File: config.mk
export PLATFORM = ihp-sg13g2
export DESIGN_NAME = mips_bus_lsu
export DESIGN_NICKNAME = d
export VERILOG_FILES = /design/src/rtl/mips_bus_lsu.sv
export SDC_FILE = /design/constraint.sdc
export NUM_CORES = 1
export LEC_CHECK = 0
export BUFFER_PORTS_ARGS = -buffer_cell sg13g2_buf_2
export CAP_MARGIN = 40
export CORE_ASPECT_RATIO = 1.1
export CORE_MARGIN = 30
export CORE_UTILIZATION = 35
export DETAILED_ROUTE_END_ITERATION = 10
export GPL_TIMING_DRIVEN = 0
export PLACE_DENSITY = 0.55
export SLEW_MARGIN = 20
export SYNTH_ARGS = -nofsm -noshare
export SYNTH_HDL_FRONTEND = slang
export SYNTH_SLANG_ARGS = --single-unit
export TNS_END_PERCENT = 20
File: constraint.sdc
create_clock -name clk -period 3.4 [get_ports clk]
set_input_delay 0.34 -clock clk [delete_from_list [all_inputs] [get_ports clk]]
set_output_delay 0.34 -clock clk [all_outputs]
set_load 0.05 [all_outputs]
File: src/rtl/mips_bus_lsu.sv
// Load/store unit between the multicycle core and an Avalon-style memory bus.
// Core requests are queued in order; one bus access is issued at a time.
// The unit builds byte enables and lane-aligned store data, and it extracts
// and extends load data. It flags misaligned accesses and bus timeouts.
// Ports:
//   clk, reset                     clock, asynchronous active-low reset
//   req_valid/req_ready            core request handshake
//   req_write/size/signed/addr/wdata  request payload
//   rsp_valid/rsp_rdata/rsp_err    registered one-cycle response
//   idle                           queue empty and FSM idle
//   address/read/write/writedata/byteenable/waitrequest/readdata  bus side
module mips_bus_lsu #(
  parameter int unsigned DATA_W     = 32,
  parameter int unsigned ADDR_W     = 32,
  parameter int unsigned FIFO_DEPTH = 4,
  parameter int unsigned TIMEOUT    = 255
) (
  input  logic                clk,
  input  logic                reset,
  input  logic                req_valid,
  output logic                req_ready,
  input  logic                req_write,
  input  logic [1:0]          req_size,
  input  logic                req_signed,
  input  logic [ADDR_W-1:0]   req_addr,
  input  logic [DATA_W-1:0]   req_wdata,
  output logic                rsp_valid,
  output logic [DATA_W-1:0]   rsp_rdata,
  output logic                rsp_err,
  output logic                idle,
  output logic [ADDR_W-1:0]   address,
  output logic                read,
  output logic                write,
  input  logic                waitrequest,
  output logic [DATA_W-1:0]   writedata,
  output logic [DATA_W/8-1:0] byteenable,
  input  logic [DATA_W-1:0]   readdata
);

  localparam int unsigned BYTES    = DATA_W / 8;
  localparam int unsigned OFS_W    = $clog2(BYTES);
  localparam int unsigned PTR_W    = $clog2(FIFO_DEPTH);
  localparam int unsigned CNT_W    = $clog2(FIFO_DEPTH + 1);
  localparam int unsigned TO_W     = (TIMEOUT > 0) ? $clog2(TIMEOUT + 1) : 1;
  localparam bit          NO_DWORD = (DATA_W == 32);

  localparam logic [1:0] S_IDLE  = 2'd0;
  localparam logic [1:0] S_ISSUE = 2'd1;
  localparam logic [1:0] S_RESP  = 2'd2;

  typedef struct packed {
    logic              write;
    logic [1:0]        size;
    logic              sgn;
    logic              mis;
    logic [ADDR_W-1:0] addr;
    logic [DATA_W-1:0] wdata;
  } entry_t;

  entry_t            mem [FIFO_DEPTH];
  entry_t            req_entry;
  entry_t            head;
  logic [PTR_W-1:0]  rd_ptr, wr_ptr, rd_ptr_nxt;
  logic [CNT_W-1:0]  count, count_after;
  logic              full, push, pop, req_mis, next_mis;

  logic [1:0]        state, state_d;
  logic [TO_W-1:0]   wait_cnt, wait_d;
  logic              rsp_valid_d, rsp_err_d;
  logic [DATA_W-1:0] rsp_rdata_d;

  logic [OFS_W-1:0]  ofs;
  logic [BYTES-1:0]  be_base;
  logic [7:0]        wbits;
  logic [6:0]        sh;
  logic [DATA_W-1:0] shifted, left, ext_u, ext_s, ext;
  logic signed [DATA_W-1:0] left_s;
  logic              issue;

  // Misalignment is decided once, when the request enters the queue.
  always_comb begin
    req_mis = 1'b0;
    case (req_size)
      2'd0:    req_mis = 1'b0;
      2'd1:    req_mis = req_addr[0];
      2'd2:    req_mis = |req_addr[1:0];
      default: req_mis = (|req_addr[2:0]) || NO_DWORD;
    endcase
  end

  always_comb begin
    req_entry.write = req_write;
    req_entry.size  = req_size;
    req_entry.sgn   = req_signed;
    req_entry.mis   = req_mis;
    req_entry.addr  = req_addr;
    req_entry.wdata = req_wdata;
  end

  // Queue bookkeeping; a full queue refuses even while popping.
  assign full        = (count == CNT_W'(FIFO_DEPTH));
  assign req_ready   = !full;
  assign push        = req_valid && !full;
  assign pop         = (state == S_RESP);
  assign head        = mem[rd_ptr];
  assign rd_ptr_nxt  = rd_ptr + PTR_W'(1);
  assign count_after = count + CNT_W'(push) - CNT_W'(1);
  // Head after the pop: the next stored entry, or the one arriving right now.
  assign next_mis    = (count > CNT_W'(1)) ? mem[rd_ptr_nxt].mis : req_mis;
  assign idle        = (count == '0) && (state == S_IDLE);

  // Queue storage (data only, no reset needed).
  always_ff @(posedge clk) begin
    if (push) mem[wr_ptr] <= req_entry;
  end

  // Queue pointers and occupancy.
  always_ff @(posedge clk or negedge reset) begin
    if (!reset) begin
      rd_ptr <= '0;
      wr_ptr <= '0;
      count  <= '0;
    end else begin
      if (push) wr_ptr <= wr_ptr + PTR_W'(1);
      if (pop)  rd_ptr <= rd_ptr_nxt;
      count <= count + CNT_W'(push) - CNT_W'(pop);
    end
  end

  // Lane arithmetic and load extraction for the head entry.
  always_comb begin
    ofs     = head.addr[OFS_W-1:0];
    be_base = BYTES'((16'd1 << (5'd1 << head.size)) - 16'd1);
    wbits   = 8'd8 << head.size;
    // Left-then-right shift by (DATA_W - access width) keeps the low bits and extends.
    if (32'(wbits) >= DATA_W) sh = 7'd0;
    else                      sh = 7'(DATA_W - 32'(wbits));
    shifted = readdata >> {ofs, 3'b000};
    left    = shifted << sh;
    left_s  = left;
    ext_s   = left_s >>> sh;
    ext_u   = left >> sh;
    ext     = head.sgn ? ext_s : ext_u;
  end

  // Bus outputs are live only in ISSUE.
  always_comb begin
    issue      = (state == S_ISSUE);
    read       = issue && !head.write;
    write      = issue && head.write;
    address    = issue ? {head.addr[ADDR_W-1:OFS_W], OFS_W'(0)} : '0;
    writedata  = issue ? (head.wdata << {ofs, 3'b000}) : '0;
    byteenable = issue ? (be_base << ofs) : '0;
  end

  // Next-state and response logic.
  always_comb begin
    state_d     = state;
    wait_d      = wait_cnt;
    rsp_valid_d = 1'b0;
    rsp_err_d   = 1'b0;
    rsp_rdata_d = '0;
    case (state)
      S_IDLE: begin
        if (count != '0) begin
          if (head.mis) begin
            state_d     = S_RESP;
            rsp_valid_d = 1'b1;
            rsp_err_d   = 1'b1;
          end else begin
            state_d = S_ISSUE;
            wait_d  = '0;
          end
        end
      end
      S_ISSUE: begin
        if (!waitrequest) begin
          state_d     = S_RESP;
          rsp_valid_d = 1'b1;
          rsp_rdata_d = head.write ? '0 : ext;
        end else if ((TIMEOUT != 0) && (wait_cnt == TO_W'(TIMEOUT))) begin
          state_d     = S_RESP;
          rsp_valid_d = 1'b1;
          rsp_err_d   = 1'b1;
        end else if (TIMEOUT != 0) begin
          wait_d = wait_cnt + TO_W'(1);
        end
      end
      S_RESP: begin
        if (count_after != '0) begin
          if (next_mis) begin
            state_d     = S_RESP;
            rsp_valid_d = 1'b1;
            rsp_err_d   = 1'b1;
          end else begin
            state_d = S_ISSUE;
            wait_d  = '0;
          end
        end else begin
          state_d = S_IDLE;
        end
      end
      default: state_d = S_IDLE;
    endcase
  end

  // State, wait counter and registered response.
  always_ff @(posedge clk or negedge reset) begin
    if (!reset) begin
      state     <= S_IDLE;
      wait_cnt  <= '0;
      rsp_valid <= 1'b0;
      rsp_err   <= 1'b0;
      rsp_rdata <= '0;
    end else begin
      state     <= state_d;
      wait_cnt  <= wait_d;
      rsp_valid <= rsp_valid_d;
      rsp_err   <= rsp_err_d;
      rsp_rdata <= rsp_rdata_d;
    end
  end

endmodule

==> impl_metrics.tcl, run 1 <==
set metrics [dict create \
    syn_area_per_cell_sq_um 25.18 \
    clock-root-buffer "buf_16" \
    setup_violations 0 \
    regArea_sq_um 16020 \
    synth.largest_area_cell "dfrbpq_1" \
    period_share_pct 88.51 \
    max_cap_violations 0 \
    dieArea_sq_um 118900 \
    wirelength_um 62940 \
    finClkSkew_ps 16.95 \
    vdd_drop_max_uv 9897 \
    nets 1839 \
    core_sq_um 79960 \
    power_frac_comb_pct 37.7 \
    clkPwrFrac_pct 19.0 \
    synth_top_area_share_pct 56.44 \
    overflow 0 \
    end_kind "output port" \
    drt_pass1_iterations 4 \
    min_path_type "input port to asynchronous set/reset pin" \
    drc 0 \
    wl_metal3_um 34340 \
    crit_path_start_kind "flip-flop" \
    crit_family "buffers and inverters" \
    nFillCells 4607 \
    antenna_cells 0 \
    cts_max_level 3 \
    grt_use_total_pct 6.876 \
    yosysMostFrequentCell "dfrbpq_1" \
    multi_input_area_sq_um 11250 \
    grt_antenna_before_repair 0 \
    place_congestion 0.5943 \
    syn_area_sq_um 28380 \
    fin_crit_ps 3009 \
    vias 10070 \
    p_int_mw 13.72 \
    leakage_nw 3038 \
    slowest_delay_ps 290 \
    arrival_ps 2670 \
    drtAntennaViolNets 0 \
    clk_path_buf_depth 3 \
    die_y_um 358.7 \
    viasPerCell 5.782 \
    cpMostUsedCell "buf_2" \
    pre_cts_ws_ps 276.5 \
    fin_tns_setup_ps 0 \
    metal4_length_um 380 \
    grt_pass1_vias 11400 \
    tap_cells 0 \
    synth_cells 1127 \
    power_density_nw_per_um2 540.3 \
    routedWlPerCell_um 36.15 \
    fmax_ghz 0.3323 \
    whs_ps 232.6 \
    crit_slowest_cell "mux4_1" \
    crit_required_ps 3060 \
    ys.flop_type "dfrbpq_1" \
    grt_setup_unrepaired "no" \
    power_switching_mw 5.399 \
    path_class "flip-flop to output port" \
    cp_cell_sequence "buf_4 > buf_8 > buf_1 > buf_4 > buf_2 > buf_2 > buf_1 > buf_4 > buf_2 > mux4_1 > and2_1 > buf_2" \
    synthTopCellsByArea "dfrbpq_1, mux2_1, mux4_1" \
    area_growth_syn_to_layout_pct 24.67 \
    critical_path_peak_fanout 8 \
    synth_cell_types 36 \
    cts_setup_buffers 0 \
    initial_core_util_pct 35.50 \
    seqPwrFrac_pct 43.3 \
    yosysWarningCount 1 \
    fin_ws_ps 390.6 \
    die_x_um 331.5 \
    drt_iter0_markers 357 \
    slew_headroom_pct 80.62 \
    grt_first_pass_wirelength_um 91140 \
    io_buffers 204 \
    io_pins 210 \
    synth_commonest_cells "dfrbpq_1, mux2_1, mux4_1" \
    rows 78 \
    drt-metal2-wl_um 28210 \
    status "finished clean" \
    r2r_start "rd_ptr[0]$_DFFE_PN0P_" \
    p_sw_share_pct 28.24 \
    clk_latency_ps 290 \
    maxSlewViolCount 0 \
    cp-startpoint "rd_ptr[1]$_DFFE_PN0P_" \
    ys_seq_elements 327 \
    tightest_slew_ps 485.9 \
    fin_cells 1741 \
    synth-seq-area-share_pct 56.44 \
    clock-sinks 327 \
    hpwl_um 50050 \
    tritoncts "built" \
    numPlacedInstances 1683 \
    drive_gt1_share_pct 19.76 \
    crit_buf_inv 10 \
    clk_pin_slew_worst_paths_ps 30 \
    drv_fanout 0 \
    hold_violations 0 \
    cts_buffers 50 \
    grt_max_degree 9 \
]
==> logic make-up after synthesis <==
family                 share of synthesized area, %
buffers and inverters                         3.868
flip-flops                                    56.44
AND/OR/NAND/NOR                               5.964
XOR/XNOR                                     0.2557
AO/OA/AOI/OAI                                 3.616
multiplexers                                  29.80
other                                       0.05114
==> path summary, 6_finish.rpt <==
path | endpoint | slack (ps) | depth (start not counted)
setup reg to reg | rsp_rdata[28]$_DFF_PN0_ | 1460 | 10
setup / recovery | address[13] | 390 | 12
max in group asynchronous | rsp_rdata[19]$_DFF_PN0_ | 2160 | 5
min in group clk | rsp_rdata[27]$_DFF_PN0_ | 250 | 2
hold reg to reg | mem[1][64]$_DFFE_PP_ | 300 | 2
hold / removal | rsp_rdata[9]$_DFF_PN0_ | 230 | 1
==> per-stage QoR <==
| stage | area [sq um] | util (%) | total power [mW] |
|---|---|---|---|
| finish | 35380 | 44.25 | 19.12 |
| global route | 35380 | 44.25 | 20.03 |
| CTS | 35380 | 44.25 | 19.29 |
| detailed placement | 32790 | 41.01 | 15.61 |
| global placement | 32240 | 40.32 | 15.29 |
| floorplan | 30390 | - | 13.46 |
==> sequential cells by signal, indices dropped and copies added, names as in the netlist <==
signal / flops
rsp_err: 1
rd_ptr: 2
wait_cnt: 8
rsp_valid: 1
state: 2
count: 3
mem: 276
rsp_rdata: 32
wr_ptr: 2
==> repair_timing <==
action | in CTS | in global routing
cloned | 0 | 0
hold buffers | 0 | 0
gates resized for setup | 2 | 1
endpoints found under the hold margin | 0 | 0
setup endpoints to repair | 16 | 9
==> layout by cell type, fill, tap and decap left out, drive strengths merged <==
cell      n
xnor2     4
or3       1
nand3    10
nor2     54
nand4     3
nand3b    1
nor4      4
tielo     2
nor3     19
a221oi   10
mux4     72
and2     59
tiehi   276
and3      2
nand2    12
mux2    315
a21oi    15
o21ai    29
xor2      1
a22oi    21
nand2b   11
inv      22
nor2b    13
dfrbpq  327
or2       3
buf     434
a21o     20
or4       1
==> power by group through the flow <==
stage               logic, mW  registers (mW)  clock network (mW)
finish                   7.20            8.29                3.63
global route             7.75            8.44                3.83
CTS                      7.29            8.31                3.68
detailed placement       7.26            8.35                   0
global placement         6.97            8.32                   0
floorplan                5.18            8.28                   0
==> final cells by class <==
cell class | count | share of cell area, %
clock buffer | 57 | 7.307
multi-input combinational | 680 | 31.80
tie | 278 | 5.702
inverter | 21 | 0.3282
timing repair buffer | 280 | 6.804
clock inverter | 1 | 0.01538
buffer | 97 | 2.774
sequential | 327 | 45.27
==> routing by layer <==
metal   GRT usage, %  share of wire (%)  up-vias
Metal1             -                  -     5372
Metal2         14.07                 45     4618
Metal3         13.42                 55       72
Metal4             0               0.60        4
Metal5             0              0.017        -
(Power assumes the default switching activity.)
==> inputs of run 2 (changes only) <==
--- a/config.mk
+++ b/config.mk
@@ -5,14 +5,14 @@
 export SDC_FILE = /design/constraint.sdc
 export NUM_CORES = 1
 export LEC_CHECK = 0
-export BUFFER_PORTS_ARGS = -buffer_cell sg13g2_buf_2
 export CAP_MARGIN = 40
 export CORE_ASPECT_RATIO = 1.1
 export CORE_MARGIN = 30
 export CORE_UTILIZATION = 35
 export DETAILED_ROUTE_END_ITERATION = 10
+export DONT_BUFFER_PORTS = 1
 export GPL_TIMING_DRIVEN = 0
-export PLACE_DENSITY = 0.55
+export PLACE_DENSITY = 0.52
 export SLEW_MARGIN = 20
 export SYNTH_ARGS = -nofsm -noshare
 export SYNTH_HDL_FRONTEND = slang
==> run 2 against run 1 <==
Compared with the run above:
- via count decreased by 6.9%
- global-route usage decreased by 0.072 points
- count of clock-buffer cells in the layout did not move
- final area is 5.2% lower
- cell count shrank 12%
- sequential cell count did not move
- die area is the same
- worst hold slack worse by 75 ps
- critical endpoint is now writedata[16]
==> impl_metrics.tcl, run 2 (same netlist as run 1, synthesis figures left out) <==
set metrics [dict create \
    power_frac_comb_pct 35.6 \
    post-route-util_pct 41.95 \
    routedWlPerCell_um 40.93 \
    drt_iter0_markers 359 \
    grt_setup_unrepaired "no" \
    clkPwrFrac_pct 19.4 \
    wirelength_um 62550 \
    drv_fanout 0 \
    crit_required_ps 3060 \
    die_y_um 358.7 \
    core_sq_um 79960 \
    drc 0 \
    fin_crit_ps 3181 \
    final_cell_mix "dfrbpq_1, mux2_1, tiehi" \
    io_pins 210 \
    path_class "flip-flop to output port" \
    tritoncts "built" \
    nets 1626 \
    max_cap_violations 0 \
    clk_latency_ps 280 \
    reg.largest.list "mem (276), rsp_rdata (32), wait_cnt (8)" \
    setup_violations 0 \
    largest_register_ffs 276 \
    viasPerCell 6.130 \
    cts_buffers 50 \
    clk_pin_slew_worst_paths_ps 30 \
    critical_path_peak_fanout 8 \
    clk_path_buf_depth 3 \
    cts_max_level 3 \
    pre_cts_ws_ps 88.42 \
    grt_first_pass_wirelength_um 89140 \
    arrival_ps 2840 \
    vias 9367 \
    end_kind "output port" \
    hold_violations 0 \
    cts_setup_buffers 0 \
    rows 78 \
    fin_tns_setup_ps 0 \
    power_density_nw_per_um2 561.2 \
    hpwl_um 49160 \
    grt_use_total_pct 6.804 \
    drt_pass1_iterations 4 \
    min_path_type "input port to asynchronous set/reset pin" \
    tightest_slew_ps 1135 \
    final_common_cell "dfrbpq_1" \
    fin_ws_ps 218.7 \
    drive_gt1_share_pct 9.948 \
    vdd_drop_max_uv 10410 \
    tap_cells 0 \
    nFillCells 4644 \
    period_share_pct 93.57 \
    status "finished clean" \
    power_mw 18.82 \
    cts_hold_buf 0 \
    io_buffers 0 \
    slew_headroom_pct 54.74 \
    fmax_ghz 0.3143 \
    place_congestion 0.5920 \
    crit_path_start_kind "flip-flop" \
    overflow 0 \
    drtAntennaViolNets 0 \
    initial_core_util_pct 35.50 \
    maxSlewViolCount 0 \
    antenna_cells 0 \
    p_sw_share_pct 28.58 \
    grt_pass1_vias 10460 \
    grt_antenna_before_repair 0 \
    regMostFlops "mem" \
    grt_max_degree 52 \
    seqPwrFrac_pct 45.0 \
    dieArea_sq_um 118900 \
    finClkSkew_ps 8.903 \
    die_x_um 331.5 \
    clock-root-buffer "buf_16" \
    clock-sinks 327 \
    area_growth_syn_to_layout_pct 18.17 \
    leakage_nw 3131 \
    p_int_mw 13.44 \
    power_switching_mw 5.380 \
]
==> run 2: power by group through the flow <==
stage | sequential (mW) | combinational, mW | clock (mW)
after global routing | 8.61 | 7.25 | 3.84
after detailed placement | 8.53 | 6.70 | 0
after global placement | 8.50 | 6.43 | 0
after CTS | 8.49 | 6.77 | 3.70
final | 8.47 | 6.70 | 3.65
after floorplan | 8.28 | 5.18 | 0
==> run 2: area by class of cell <==
cell class                      instances  area, sq um  area share [%]
Timing Repair Buffer                   67        491.7           1.466
Multi-Input combinational cell        680        11320           33.76
Clock buffer                           57         2586           7.709
Inverter                               21        116.1          0.3462
Tie cell                              278         2018           6.015
Sequential cell                       327        16020           47.76
Clock inverter                          1        5.443         0.01623
Buffer                                 97        981.6           2.927
==> run 2: per-stage QoR <==
step           hold slack (ps)  cells  area (sq um)
2_1_floorplan            272.0   1403         30390
3_3_place_gp             288.0   1403         30390
3_5_place_dp             292.1   1470         30870
4_1_cts                  132.2   1528         33520
5_1_grt                  119.0   1528         33540
6_report                 157.2   1528         33540
==> run 2: final timing paths <==
| check | from | to | slack [ps] | depth (start not counted) |
|---|---|---|---|---|
| max | rd_ptr[0]$_DFFE_PN0P_ | writedata[16] | 220 | 11 |
| min | reset | rsp_rdata[14]$_DFF_PN0_ | 160 | 0 |
| max reg2reg | rd_ptr[0]$_DFFE_PN0P_ | rd_ptr[1]$_DFFE_PN0P_ | 1390 | 10 |
| min reg2reg | mem[1][64]$_DFFE_PP_ | mem[1][64]$_DFFE_PP_ | 300 | 2 |
| max in group asynchronous | reset | wr_ptr[0]$_DFFE_PN0P_ | 3200 | 0 |
| min in group clk | req_addr[1] | mem[0][33]$_DFFE_PP_ | 170 | 2 |
==> run 2: layer usage <==
layer	vias to the layer above	track usage [%]	wire (um)
Metal1	4944	-	-
Metal2	4345	14.16	28340
Metal3	78	13.09	33750
Metal4	0	0	450
Metal5	-	0	0
==> run 2: critical path: stages, from the launching register on <==
cell and delay, ps:
dfrbpq_1 200, buf_8 100, buf_16 70, buf_1 250
buf_4 200, buf_2 230, buf_4 180, buf_1 350
mux4_1 350, mux2_1 130, a22oi_1 70, nor2_1 410
==> run 2: repair_timing <==
| action | CTS | global route |
|---|---|---|
| resized for setup | 9 | 6 |
| setup endpoints to repair | 22 | 13 |
| endpoints found under the hold margin | 0 | 0 |
==> inputs of run 3 (changes only) <==
--- a/config.mk
+++ b/config.mk
@@ -5,6 +5,7 @@
 export SDC_FILE = /design/constraint.sdc
 export NUM_CORES = 1
 export LEC_CHECK = 0
+export ABC_AREA = 1
 export CAP_MARGIN = 40
 export CORE_ASPECT_RATIO = 1.1
 export CORE_MARGIN = 30
@@ -12,7 +13,7 @@
 export DETAILED_ROUTE_END_ITERATION = 10
 export DONT_BUFFER_PORTS = 1
 export GPL_TIMING_DRIVEN = 0
-export PLACE_DENSITY = 0.52
+export PLACE_DENSITY = 0.51
 export SLEW_MARGIN = 20
 export SYNTH_ARGS = -nofsm -noshare
 export SYNTH_HDL_FRONTEND = slang
==> run 3 against run 2 <==
Compared with the run above:
- worst hold slack better by 1.9 ps
- largest power group unchanged
- critical path depth is 1 higher
- first-iteration DRC count is 110% higher
- critical endpoint is now address[28]
- total power is 0.22% lower
- highest routed layer is now Metal5
- die area is 3.1% higher
- count of clock-buffer cells in the layout stayed put
- maximum frequency is 2.3% lower
==> impl_metrics.tcl, run 3 <==
set metrics [dict create \
    cts_buffers 50 \
    clk_path_buf_depth 3 \
    dieArea_sq_um 122600 \
    viasPerCell 5.985 \
    regMostFlops "mem" \
    drt_pass1_iterations 4 \
    grt_antenna_before_repair 0 \
    io_buffers 0 \
    synth_cells 1931 \
    tap_cells 0 \
    drtAntennaViolNets 0 \
    critical_path_peak_fanout 8 \
    clk_latency_ps 280 \
    setup_violations 0 \
    clock-sinks 327 \
    max_cap_violations 0 \
    crit_path_start_kind "flip-flop" \
    nFillCells 5217 \
    synth.largest_area_cell "dfrbpq_1" \
    die_x_um 336.5 \
    drc 0 \
    synth_cell_types 33 \
    antenna_cells 0 \
    r2r_start "rd_ptr[0]$_DFFE_PN0P_" \
    drt_iter0_markers 745 \
    clock-root-buffer "buf_16" \
    end_kind "output port" \
    largest_register_ffs 276 \
    grt_pass1_vias 15010 \
    ys.flop_type "dfrbpq_1" \
    fmax_ghz 0.3072 \
    arrival_ps 2920 \
    synth-seq-area-share_pct 54.41 \
    die_y_um 364.2 \
    syn_area_per_cell_sq_um 15.25 \
    finClkSkew_ps 9.560 \
    fin_crit_ps 3255 \
    final_common_cell "nand2_1" \
    routedWlPerCell_um 34.58 \
    slew_headroom_pct 56.53 \
    cts_hold_buf 0 \
    synth_top_area_share_pct 54.41 \
    yosysWarningCount 1 \
    grt_use_total_pct 8.698 \
    synthTopCellsByArea "dfrbpq_1, o21ai_1, nand2_1" \
    ys_seq_elements 327 \
    initial_core_util_pct 35.27 \
    power_density_nw_per_um2 533.9 \
    hpwl_um 67050 \
    core_sq_um 83460 \
    tightest_slew_ps 1090 \
    tritoncts "built" \
    grt_max_degree 52 \
    leakage_nw 3183 \
    crit_required_ps 3060 \
    syn_area_sq_um 29440 \
    min_path_type "input port to flip-flop" \
    period_share_pct 95.74 \
    regToRegSetupSlack_ps 1000 \
    grt_first_pass_wirelength_um 119000 \
    maxSlewViolCount 0 \
    reg.largest.list "mem (276), rsp_rdata (32), wait_cnt (8)" \
    area_growth_syn_to_layout_pct 19.49 \
    overflow 0 \
    multi_input_area_sq_um 11200 \
    vias 14430 \
    cts_max_level 3 \
    post-route-util_pct 42.15 \
    holdCritStartpoint "req_wdata[16]" \
    whs_ps 159.0 \
    rows 80 \
    yosysMostFrequentCell "nand2_1" \
    synth_commonest_cells "nand2_1, o21ai_1, dfrbpq_1" \
    post_dp_cell_area_sq_um 32470 \
    vdd_drop_max_uv 7864 \
    regArea_sq_um 16020 \
    status "finished clean" \
    cp-startpoint "rd_ptr[1]$_DFFE_PN0P_" \
    hold_violations 0 \
    grt_setup_unrepaired "yes" \
    wirelength_um 83340 \
    final_area_sq_um 35180 \
    place_congestion 0.5450 \
    final_cell_mix "nand2_1, o21ai_1, dfrbpq_1" \
    io_pins 210 \
    path_class "flip-flop to output port" \
    drv_fanout 0 \
    drive_gt1_share_pct 6.473 \
    nets 2508 \
    clk_pin_slew_worst_paths_ps 20 \
]
run 3: changes by cell type in the layout (fill, tap and decap cells not counted), sizes merged, moves of 21 or more:
cell / before / now
nand2: 12 / 397
mux2: 315 / 6
o21ai: 29 / 332
a21oi: 15 / 237
inv: 22 / 173
buf: 221 / 344
nor2: 54 / 137
mux4: 72 / 0
and2: 59 / 1
nand3: 10 / 55
nand2b: 11 / 49
a221oi: 10 / 31
a22oi: 21 / 0
run 3: final cells by class:
type                            instances  area share [%]
Buffer                                142           3.662
Clock buffer                           57           7.350
Clock inverter                          1         0.01547
Inverter                              172           2.785
Multi-Input combinational cell       1288           31.84
Sequential cell                       327           45.54
Tie cell                              278           5.736
Timing Repair Buffer                  145           3.069
run 3: where the power goes:
part	switching, mW	total [mW]	internal [mW]
Sequential	0.622	8.13	7.51
Combinational	4.94	6.99	2.04
Clock	1.22	3.66	2.44
Total	6.79	18.8	12.0
run 3: routing by layer:
layer   track usage (%)  routed length (um)  vias to the layer above
Metal5                0                  56                        -
Metal4           0.1823                2685                        7
Metal3            15.49               40860                      327
Metal2            19.45               39730                     6781
Metal1                -                   -                     7310
run 3: timing repair:
| action | in CTS | in global routing |
|---|---|---|
| gates cloned | 0 | 0 |
| gates resized for setup | 8 | 12 |
| hold endpoints to repair | 0 | 0 |
| endpoints found under the setup margin | 10 | 50 |
| pin swaps | 0 | 8 |
| setup buffers | 0 | 4 |
run 3: path summary, 6_finish.rpt:
path                                            to  depth (start not counted)
hold reg to reg               mem[3][51]$_DFFE_PP_                          2
min in group asynchronous  rsp_rdata[31]$_DFF_PN0_                          0
setup / recovery                       address[28]                         12
setup reg to reg            rsp_rdata[5]$_DFF_PN0_                         16
hold / removal                mem[2][16]$_DFFE_PP_                          2
max in group asynchronous    wr_ptr[1]$_DFFE_PN0P_                          0
run 3: stage by stage:
step / setup TNS (ps) / std cells / setup WS (ps) / power [mW]
final: 0 / 2410 / 144.9 / 18.78
after global routing: -54.37 / 2410 / -32.21 / 19.78
after CTS: -81.40 / 2406 / -45.06 / 18.76
after detailed placement: 0 / 2348 / 167.1 / 15.05
after global placement: 0 / 2207 / 755.8 / 14.47
after floorplan: 0 / 2207 / 1291 / 12.58
run 3: critical path, cell delays in order, from the launching register on:
cell and delay [ps]:
dfrbpq_1 180, buf_8 90, inv_4 40, buf_2 100, buf_1 210, buf_2 150
buf_1 230, buf_2 150, buf_1 200, buf_1 190, buf_1 260, nand2_1 90
a221oi_1 720
run 3: kinds of logic after synthesis:
kind of cell    after synthesis  synth area share [%]
buf+inv                     314                 7.704
simple gates                663                 17.35
flops                       327                 54.41
other cells                   2               0.04930
mux                           6                0.3698
xor+xnor                      8                0.3944
compound gates              611                 19.72
